<file path="src/rtl/multi_ctrl_fsm.sv">
// Main control FSM for a multicycle MIPS-style CPU: sequences FETCH..WB, decodes the opcode
// and drives the register-file write strobe and datapath selects.
module multi_ctrl_fsm #(
    parameter int unsigned CntW   = 32,
    parameter bit          AddiEn = 1'b1
) (
    input  logic            clk_i,
    input  logic            rst_i,
    input  logic [5:0]      op_i,
    input  logic            zero_i,
    input  logic            mem_ready_i,
    output logic            pc_we_o,
    output logic            iord_o,
    output logic            mem_rd_o,
    output logic            mem_wr_o,
    output logic            ir_we_o,
    output logic            reg_dst_o,
    output logic            mem_to_reg_o,
    output logic            rf_we_o,
    output logic            alu_src_a_o,
    output logic [1:0]      alu_src_b_o,
    output logic [1:0]      alu_op_o,
    output logic [1:0]      pc_src_o,
    output logic [3:0]      state_o,
    output logic            instr_done_o,
    output logic            illegal_o,
    output logic [CntW-1:0] instr_cnt_o
);

    localparam logic [5:0] OpRtype = 6'h00;
    localparam logic [5:0] OpJ     = 6'h02;
    localparam logic [5:0] OpBeq   = 6'h04;
    localparam logic [5:0] OpAddi  = 6'h08;
    localparam logic [5:0] OpLw    = 6'h23;
    localparam logic [5:0] OpSw    = 6'h2B;

    typedef enum logic [3:0] {
        StFetch  = 4'd0,
        StDecode = 4'd1,
        StMemadr = 4'd2,
        StMemrd  = 4'd3,
        StMemwb  = 4'd4,
        StMemwr  = 4'd5,
        StExec   = 4'd6,
        StAluwb  = 4'd7,
        StBranch = 4'd8,
        StAddiex = 4'd9,
        StAddiwb = 4'd10,
        StJump   = 4'd11
    } state_e;

    state_e          state_q, state_d;
    logic [CntW-1:0] cnt_q, cnt_d;

    always_comb begin
        state_d      = StFetch;
        pc_we_o      = 1'b0;
        iord_o       = 1'b0;
        mem_rd_o     = 1'b0;
        mem_wr_o     = 1'b0;
        ir_we_o      = 1'b0;
        reg_dst_o    = 1'b0;
        mem_to_reg_o = 1'b0;
        rf_we_o      = 1'b0;
        alu_src_a_o  = 1'b0;
        alu_src_b_o  = 2'b00;
        alu_op_o     = 2'b00;
        pc_src_o     = 2'b00;
        instr_done_o = 1'b0;
        illegal_o    = 1'b0;
        case (state_q)
            StFetch: begin
                mem_rd_o    = 1'b1;
                alu_src_b_o = 2'b01;
                pc_we_o     = mem_ready_i;
                ir_we_o     = mem_ready_i;
                state_d     = mem_ready_i ? StDecode : StFetch;
            end
            StDecode: begin
                alu_src_b_o = 2'b11;
                case (op_i)
                    OpRtype:    state_d = StExec;
                    OpLw, OpSw: state_d = StMemadr;
                    OpBeq:      state_d = StBranch;
                    OpJ:        state_d = StJump;
                    OpAddi: begin
                        if (AddiEn) state_d = StAddiex;
                        else        illegal_o = 1'b1;
                    end
                    default:    illegal_o = 1'b1;
                endcase
            end
            StMemadr: begin
                alu_src_a_o = 1'b1;
                alu_src_b_o = 2'b10;
                state_d     = (op_i == OpSw) ? StMemwr : StMemrd;
            end
            StMemrd: begin
                mem_rd_o = 1'b1;
                iord_o   = 1'b1;
                state_d  = mem_ready_i ? StMemwb : StMemrd;
            end
            StMemwb: begin
                rf_we_o      = 1'b1;
                mem_to_reg_o = 1'b1;
                instr_done_o = 1'b1;
            end
            StMemwr: begin
                mem_wr_o     = 1'b1;
                iord_o       = 1'b1;
                instr_done_o = mem_ready_i;
                state_d      = mem_ready_i ? StFetch : StMemwr;
            end
            StExec: begin
                alu_src_a_o = 1'b1;
                alu_op_o    = 2'b10;
                state_d     = StAluwb;
            end
            StAluwb: begin
                rf_we_o      = 1'b1;
                reg_dst_o    = 1'b1;
                instr_done_o = 1'b1;
            end
            StBranch: begin
                alu_src_a_o  = 1'b1;
                alu_op_o     = 2'b01;
                pc_src_o     = 2'b01;
                pc_we_o      = zero_i;
                instr_done_o = 1'b1;
            end
            StAddiex: begin
                alu_src_a_o = 1'b1;
                alu_src_b_o = 2'b10;
                state_d     = StAddiwb;
            end
            StAddiwb: begin
                rf_we_o      = 1'b1;
                instr_done_o = 1'b1;
            end
            StJump: begin
                pc_src_o     = 2'b10;
                pc_we_o      = 1'b1;
                instr_done_o = 1'b1;
            end
            default: state_d = StFetch;
        endcase

        // Reset aborts the current instruction: no strobe may escape this cycle.
        if (rst_i) begin
            pc_we_o      = 1'b0;
            iord_o       = 1'b0;
            mem_rd_o     = 1'b0;
            mem_wr_o     = 1'b0;
            ir_we_o      = 1'b0;
            reg_dst_o    = 1'b0;
            mem_to_reg_o = 1'b0;
            rf_we_o      = 1'b0;
            alu_src_a_o  = 1'b0;
            alu_src_b_o  = 2'b00;
            alu_op_o     = 2'b00;
            pc_src_o     = 2'b00;
            instr_done_o = 1'b0;
            illegal_o    = 1'b0;
        end
    end

    always_comb begin
        cnt_d = cnt_q;
        if (instr_done_o) cnt_d = cnt_q + CntW'(1);
    end

    always_ff @(posedge clk_i) begin
        if (rst_i) begin
            state_q <= StFetch;
            cnt_q   <= '0;
        end else begin
            state_q <= state_d;
            cnt_q   <= cnt_d;
        end
    end

    assign state_o     = state_q;
    assign instr_cnt_o = cnt_q;

endmodule

</file>
<file path="config.mk">
export PLATFORM = asap7
export DESIGN_NAME = multi_ctrl_fsm
export DESIGN_NICKNAME = d
export VERILOG_FILES = /design/src/rtl/multi_ctrl_fsm.sv
export SDC_FILE = /design/constraint.sdc
export NUM_CORES = 1
export LEC_CHECK = 0
export BUFFER_PORTS_ARGS = -buffer_cell BUFx4_ASAP7_75t_R
export CAP_MARGIN = 20
export CELL_PAD_IN_SITES_DETAIL_PLACEMENT = 1
export CELL_PAD_IN_SITES_GLOBAL_PLACEMENT = 1
export CORE_AREA = 1 1 11.1 11.3
export CORNER = WC
export CTS_CLUSTER_SIZE = 40
export DETAILED_ROUTE_END_ITERATION = 12
export DIE_AREA = 0 0 12.1 12.3
export PLACE_DENSITY = 0.84
export SLEW_MARGIN = 10
export SYNTH_ARGS = -nofsm -noshare
export SYNTH_HDL_FRONTEND = slang
export SYNTH_SLANG_ARGS = --single-unit
</file>
<file path="constraint.sdc">
# times in ps, capacitances in fF
create_clock -name clk_i -period 410 [get_ports clk_i]
set_clock_uncertainty 15 [all_clocks]
set_input_delay 41 -clock clk_i [delete_from_list [all_inputs] [get_ports clk_i]]
set_output_delay 41 -clock clk_i [all_outputs]
set_load 1 [all_outputs]
</file>
==> results.yml, run 1 <==
synth:
  synth_xor_area_share_pct: 0.8524
  syn-num-nets: 347
  netlist_area_um2: 37.63
  synth_comb_area_leader: "simple AND/OR/NAND/NOR gates"
  ys_seq_elements: 36
  synth_area_leader_cell: "DFFHQNx1"
  avgSynthCellArea_um2: 0.1117
  syn_inst: 337
  netlist_top_cells_count: "INVx1, DFFHQNx1, OR3x1"
  ys.flop_type: "DFFHQNx1"
  async_reset_ff_share_pct: 0
  synth.most_common_cell: "INVx1"
  synth_compound_area_share_pct: 19.91
  yosysUniqueCellTypes: 32
  synthAdderAreaFrac_pct: 0
  synth-simple-area-share_pct: 39.98
  ys_seq_area_share_pct: 27.90
  synth_top_cell_area_share_pct: 27.90
  yosys-top-cells-area: "DFFHQNx1, OR3x1, NOR2x1"
  ys_warn_count: 1
worst_hold_path:
  hp-class: "input port to flop"
setup_path:
  cp.required_ps: 354
  start_kind: "flop"
  cp_max_fo: 6
  critPathKind: "flop to primary output"
  r2r_setup_slack_ps: -49
  arrival_ps: 422
  endpoint_kind: "primary output"
floorplanning:
  core_area_um2: 100.3
  fp-row-count: 37
  die_y_um: 12.30
  initial_utilization_pct: 37.50
  dieArea_um2: 148.8
  die_w_um: 12.10
  io_pins: 63
clock_network:
  htreeDepth: 2
  root_buffer: "BUFx2"
  cts_inserted_buffers: 5
  clock_sinks: 36
  clk_pin_slew_ps: 50
  cts_buffer_depth: 2
  clk_latency_ps: 81
  cts_tree: "built"
  cts_hold_buf: 0
placed_design:
  post-place-ws_ps: -32.52
  gp_congestion: 0.5298
  port-buffer-count: 62
  place_hpwl_um: 773.8
  post-place-cells: 504
  dpl_cell_area_um2: 48.65
status:
  violations: "negative setup slack"
  status: "finished, violations left"
timing:
  whs_ps: 27.86
  slew_violations: 0
  setup_viol: 48
  rsz0062_at_grt: "true"
  max_freq_mhz: 2091
  finalCriticalPeriod_ps: 478.2
  timing.final.ws_setup_ps: -68.15
  worstMarginPinSlew_ps: 203.3
  finalCritPeriodShare_pct: 116.6
  finalHoldViolations: 0
  slew_headroom_pct: 36.47
finish:
  final_area_um2: 58.32
  layoutNonFillerInstCount: 559
  n_fill_cell: 759
  antenna_cells: 0
  nets: 494
  drive_above_1_share_pct: 50.72
  area_growth_syn_to_layout_pct: 54.98
grt:
  busiest_layer: "M3"
  grt_pass1_vias: 3749
  globalRoutem2Util_pct: 19.95
  grt_max_degree: 30
  grt_use_m3_pct: 20.03
  grt_pass1_wl_um: 1806
  track_usage_pct: 9.259
  m4_usage_pct: 2.154
  grt_overflow: 0
routing:
  ant_nets: 0
  vias_per_cell: 6.971
  via_count: 3897
  totalWireLength_um: 1276
  first_pass_iters: 4
  wire_per_inst_um: 2.283
  drc: 0
  drt_iter0_drc: 107
power:
  powerDensity_mw_per_mm2: 2740
  p_leak_uw: 1.038
  ir_drop_uv: 1234
  finalPower_uw: 159.8
flow_run:
  cap_violations: 0
## cell families after synthesis
logic type | Yosys count
buffers and inverters | 77
AND/OR/NAND/NOR | 158
AO/OA/AOI/OAI | 64
XOR/XNOR | 2
flip-flops | 36
## cells in the final DEF (no fill, tap or decap), types with 5 or more instances in the layout
cell	instances
BUFx4f	8
AND3x1	25
BUFx3	25
OR5x1	8
BUFx4	50
DFFHQNx1	36
OAI21x1	7
BUFx6f	23
BUFx12f	10
AND5x2	11
OA21x2	11
INVx2	5
OR3x1	31
AND2x2	7
OR2x2	13
OA211x2	9
OR4x1	21
AO21x1	22
BUFx2	57
INVx1	47
NOR2x1	25
## routing by layer
metal  wire length (um)  vias up
M6                    0        0
M2                  473     2153
M5                   40        0
M1                    -     1483
M3                  669      212
M7                    0        -
M4                   93       49
## worst max-delay path, stage by stage (launching register included)
cell,delay [ps]
DFFHQNx1,106
BUFx6f,41
BUFx3,34
AND3x1,45
AND3x1,47
OR2x2,34
BUFx4,33
## worst paths after layout
check,cells after the start,from,end
worst max-delay path,6,state_o[1]$_SDFF_PP0_,pc_we_o
worst min-delay path,4,op_i[2],state_o[1]$_SDFF_PP0_
worst max register to register,5,instr_cnt_o[0]$_SDFFE_PP0P_,instr_cnt_o[28]$_SDFFE_PP0P_
worst min register to register,2,instr_cnt_o[28]$_SDFFE_PP0P_,instr_cnt_o[28]$_SDFFE_PP0P_
## layout make-up
cell class / count / area [um^2] / share of cell area [%]
clock buffers: 8 / 0.6269 / 1.075
inverters: 52 / 2.347 / 4.025
multi-input cells: 224 / 24.96 / 42.80
flip-flops and latches: 36 / 10.50 / 18.00
well taps: 74 / 2.158 / 3.700
repair buffers: 165 / 17.73 / 30.40
## repair_timing
action | 4_1_cts | 5_1_grt
gates cloned | 1 | 4
endpoints found under the setup margin | 32 | 49
pin swaps | 37 | 36
setup buffers | 34 | 15
resized for setup | 88 | 43
## registers in the layout, summed over array words and instances, names as in the netlist
signal	cells
state_o	4
instr_cnt_o	32
## report_power, final
part	leakage (uW)	switching [uW]	total [uW]	internal [uW]
clock network	0.00849	28.2	45.0	16.8
registers	0.0905	0.431	82.3	81.8
logic	0.939	14.3	32.5	17.2
total	1.04	42.9	160	116
## metrics by stage
stage | utilization [%] | setup TNS [ps]
after detailed placement | 48.49 | -225.5
after CTS | 54.93 | -940.3
after floorplan | - | -400.1
final | 58.12 | -1557
after global placement | 48.49 | -102.8
after global routing | 58.12 | -2144
Note: power is estimated with default switching activity, not from simulation.
==> inputs of run 2 (changes only) <==
--- a/config.mk
+++ b/config.mk
@@ -15,6 +15,7 @@
 export DETAILED_ROUTE_END_ITERATION = 12
 export DIE_AREA = 0 0 12.1 12.3
 export PLACE_DENSITY = 0.84
+export SETUP_SLACK_MARGIN = 50.0
 export SLEW_MARGIN = 10
 export SYNTH_ARGS = -nofsm -noshare
 export SYNTH_HDL_FRONTEND = slang
==> run 2 against run 1 <==
Compared with the run above:
- the flow still finishes with violations (negative setup slack)
- count of clock-buffer cells in the layout unchanged
- final area up 4.0%
- via count up 4.4%
- sequential share of layout area down 0.70 points
- register-to-register slack worse by 12 ps
- worst hold slack worse by 2.9 ps
- largest cell class unchanged
==> results.yml, run 2 (synthesis gave the netlist of run 1 again) <==
status:
  status: "finished, violations left"
  violations: "negative setup slack"
grt:
  grt_use_m3_pct: 21.74
  globalRoutem2Util_pct: 20.87
  grt_pass1_wl_um: 1913
  busiest_layer: "M3"
  track_usage_pct: 9.751
  grt_overflow: 0
  grt_pass1_vias: 3775
  grt_max_degree: 23
  m4_usage_pct: 2.127
floorplanning:
  die_y_um: 12.30
  core_area_um2: 100.3
  dieArea_um2: 148.8
  io_pins: 63
  die_w_um: 12.10
  initial_utilization_pct: 37.50
  fp-row-count: 37
timing:
  worstMarginPinSlew_ps: 172.0
  finalCritPeriodShare_pct: 121.2
  timing.final.ws_setup_ps: -86.80
  finalHoldViolations: 0
  slew_headroom_pct: 46.25
  slew_violations: 0
  whs_ps: 24.99
  rsz0062_at_grt: "true"
  setup_viol: 50
  finalCriticalPeriod_ps: 496.8
  max_freq_mhz: 2013
clock_network:
  cts_buffer_depth: 2
  htreeDepth: 2
  cts_tree: "built"
  clock_sinks: 36
  cts_inserted_buffers: 5
  clk_pin_slew_ps: 57
  root_buffer: "BUFx2"
  clk_latency_ps: 80
finish:
  n_fill_cell: 774
  regArea_um2: 10.50
  final_area_um2: 60.67
  drive_above_1_share_pct: 53.89
  multi_input_area_um2: 24.76
  area_growth_syn_to_layout_pct: 61.22
  antenna_cells: 0
  most-common-layout-cells: "BUFx2, BUFx4, INVx1"
  largest_reg_flops: 32
  layout_commonest_cell: "BUFx2"
  nets: 510
power:
  powerDensity_mw_per_mm2: 2698
  p_leak_uw: 1.137
  ir_drop_uv: 1392
placed_design:
  dpl_cell_area_um2: 48.78
  gp_congestion: 0.5287
  place_hpwl_um: 761.4
  port-buffer-count: 62
setup_path:
  cp.required_ps: 354
  start_kind: "flop"
  cp_cell_sequence: "BUFx3, NAND2x2, OR3x1, OR3x1, INVx1, AND3x1, BUFx4f"
  worst_path_largest_cell_delay_ps: 110
  endpoint_kind: "primary output"
  path_buf_inv: 3
  arrival_ps: 441
  critPathKind: "flop to primary output"
  cp_top_family: "simple AND/OR/NAND/NOR gates"
  cp_max_fo: 4
  crit_path_frequent_cell: "OR3x1"
  cp_slowest_cell: "DFFHQNx1"
flow_run:
  cap_violations: 0
routing:
  wire_per_inst_um: 2.511
  totalWireLength_um: 1444
  via_count: 4067
  vias_per_cell: 7.073
  wl_m2_um: 516
  m4WireLength_um: 105
  first_pass_iters: 3
  drc: 0
  m3_length_um: 768
  ant_nets: 0
  drt_iter0_drc: 96
worst_hold_path:
  hp-class: "input port to flop"
[run 2: changes by cell type in the layout (fill, tap and decap cells not counted), moves of 2 or more]
cell / before / now
BUFx4f: 8 / 10
AND5x1: 2 / 4
BUFx6f: 23 / 37
INVx2: 5 / 8
INVx3: 0 / 3
AND5x2: 11 / 9
AND3x2: 1 / 3
INVx1: 47 / 40
AND3x1: 25 / 23
BUFx3: 25 / 28
BUFx4: 50 / 45
[run 2: cell type report]
class	count	share of cell area (%)
Timing Repair Buffer	181	33.12
Clock buffer	8	1.033
Inverter	52	4.182
Multi-Input combinational cell	224	40.81
Sequential cell	36	17.30
Tap cell	74	3.557
[run 2: repair_timing]
action | in CTS | in global routing
setup buffers | 34 | 23
endpoints found under the setup margin | 54 | 59
gates resized for setup | 107 | 58
hold buffers | 0 | 0
cloned | 4 | 1
pin swaps | 47 | 29
[run 2: power by group]
part | internal [uW] | leakage (uW) | switching (uW)
clock | 16.9 | 0.00849 | 28.5
combinational | 19.4 | 1.04 | 15.4
sequential | 81.8 | 0.0905 | 0.429
[run 2: final timing paths]
kind                                start  slack (ps)                           end  cells past startpoint
min                               op_i[2]          25         state_o[1]$_SDFF_PP0_                      4
max                 state_o[1]$_SDFF_PP0_         -87                     illegal_o                      7
max reg2reg  instr_cnt_o[10]$_SDFFE_PP0P_         -61  instr_cnt_o[27]$_SDFFE_PP0P_                      5
min reg2reg  instr_cnt_o[28]$_SDFFE_PP0P_          97  instr_cnt_o[28]$_SDFFE_PP0P_                      2
[run 2: metal layers]
layer,up-vias,part of all wire [%]
M1,1515,-
M2,2247,36
M3,250,53
M4,55,7.3
M5,0,3.7
M6,0,0
M7,-,0
[run 2: tightest hold or removal path, delay by kind of cell]
family,cells,cell delay (ps)
and+or+nand+nor,2,45
buffers and inverters,1,29
AOI/OAI and AO/OA,1,35
[run 2: metrics by stage]
step / cells / total power, uW / setup WS (ps) / util [%] / setup TNS (ps)
2_1_floorplan: 337 / 101.3 / -55.83 / - / -400.2
3_3_place_gp: 505 / 109.7 / -25.72 / 48.62 / -101.2
3_5_place_dp: 505 / 110.0 / -34.58 / 48.62 / -207.0
4_1_cts: 551 / 157.4 / -63.17 / 56.18 / -961.4
5_1_grt: 575 / 166.6 / -101.3 / 60.46 / -2866
6_report: 575 / 163.7 / -86.80 / 60.46 / -2334
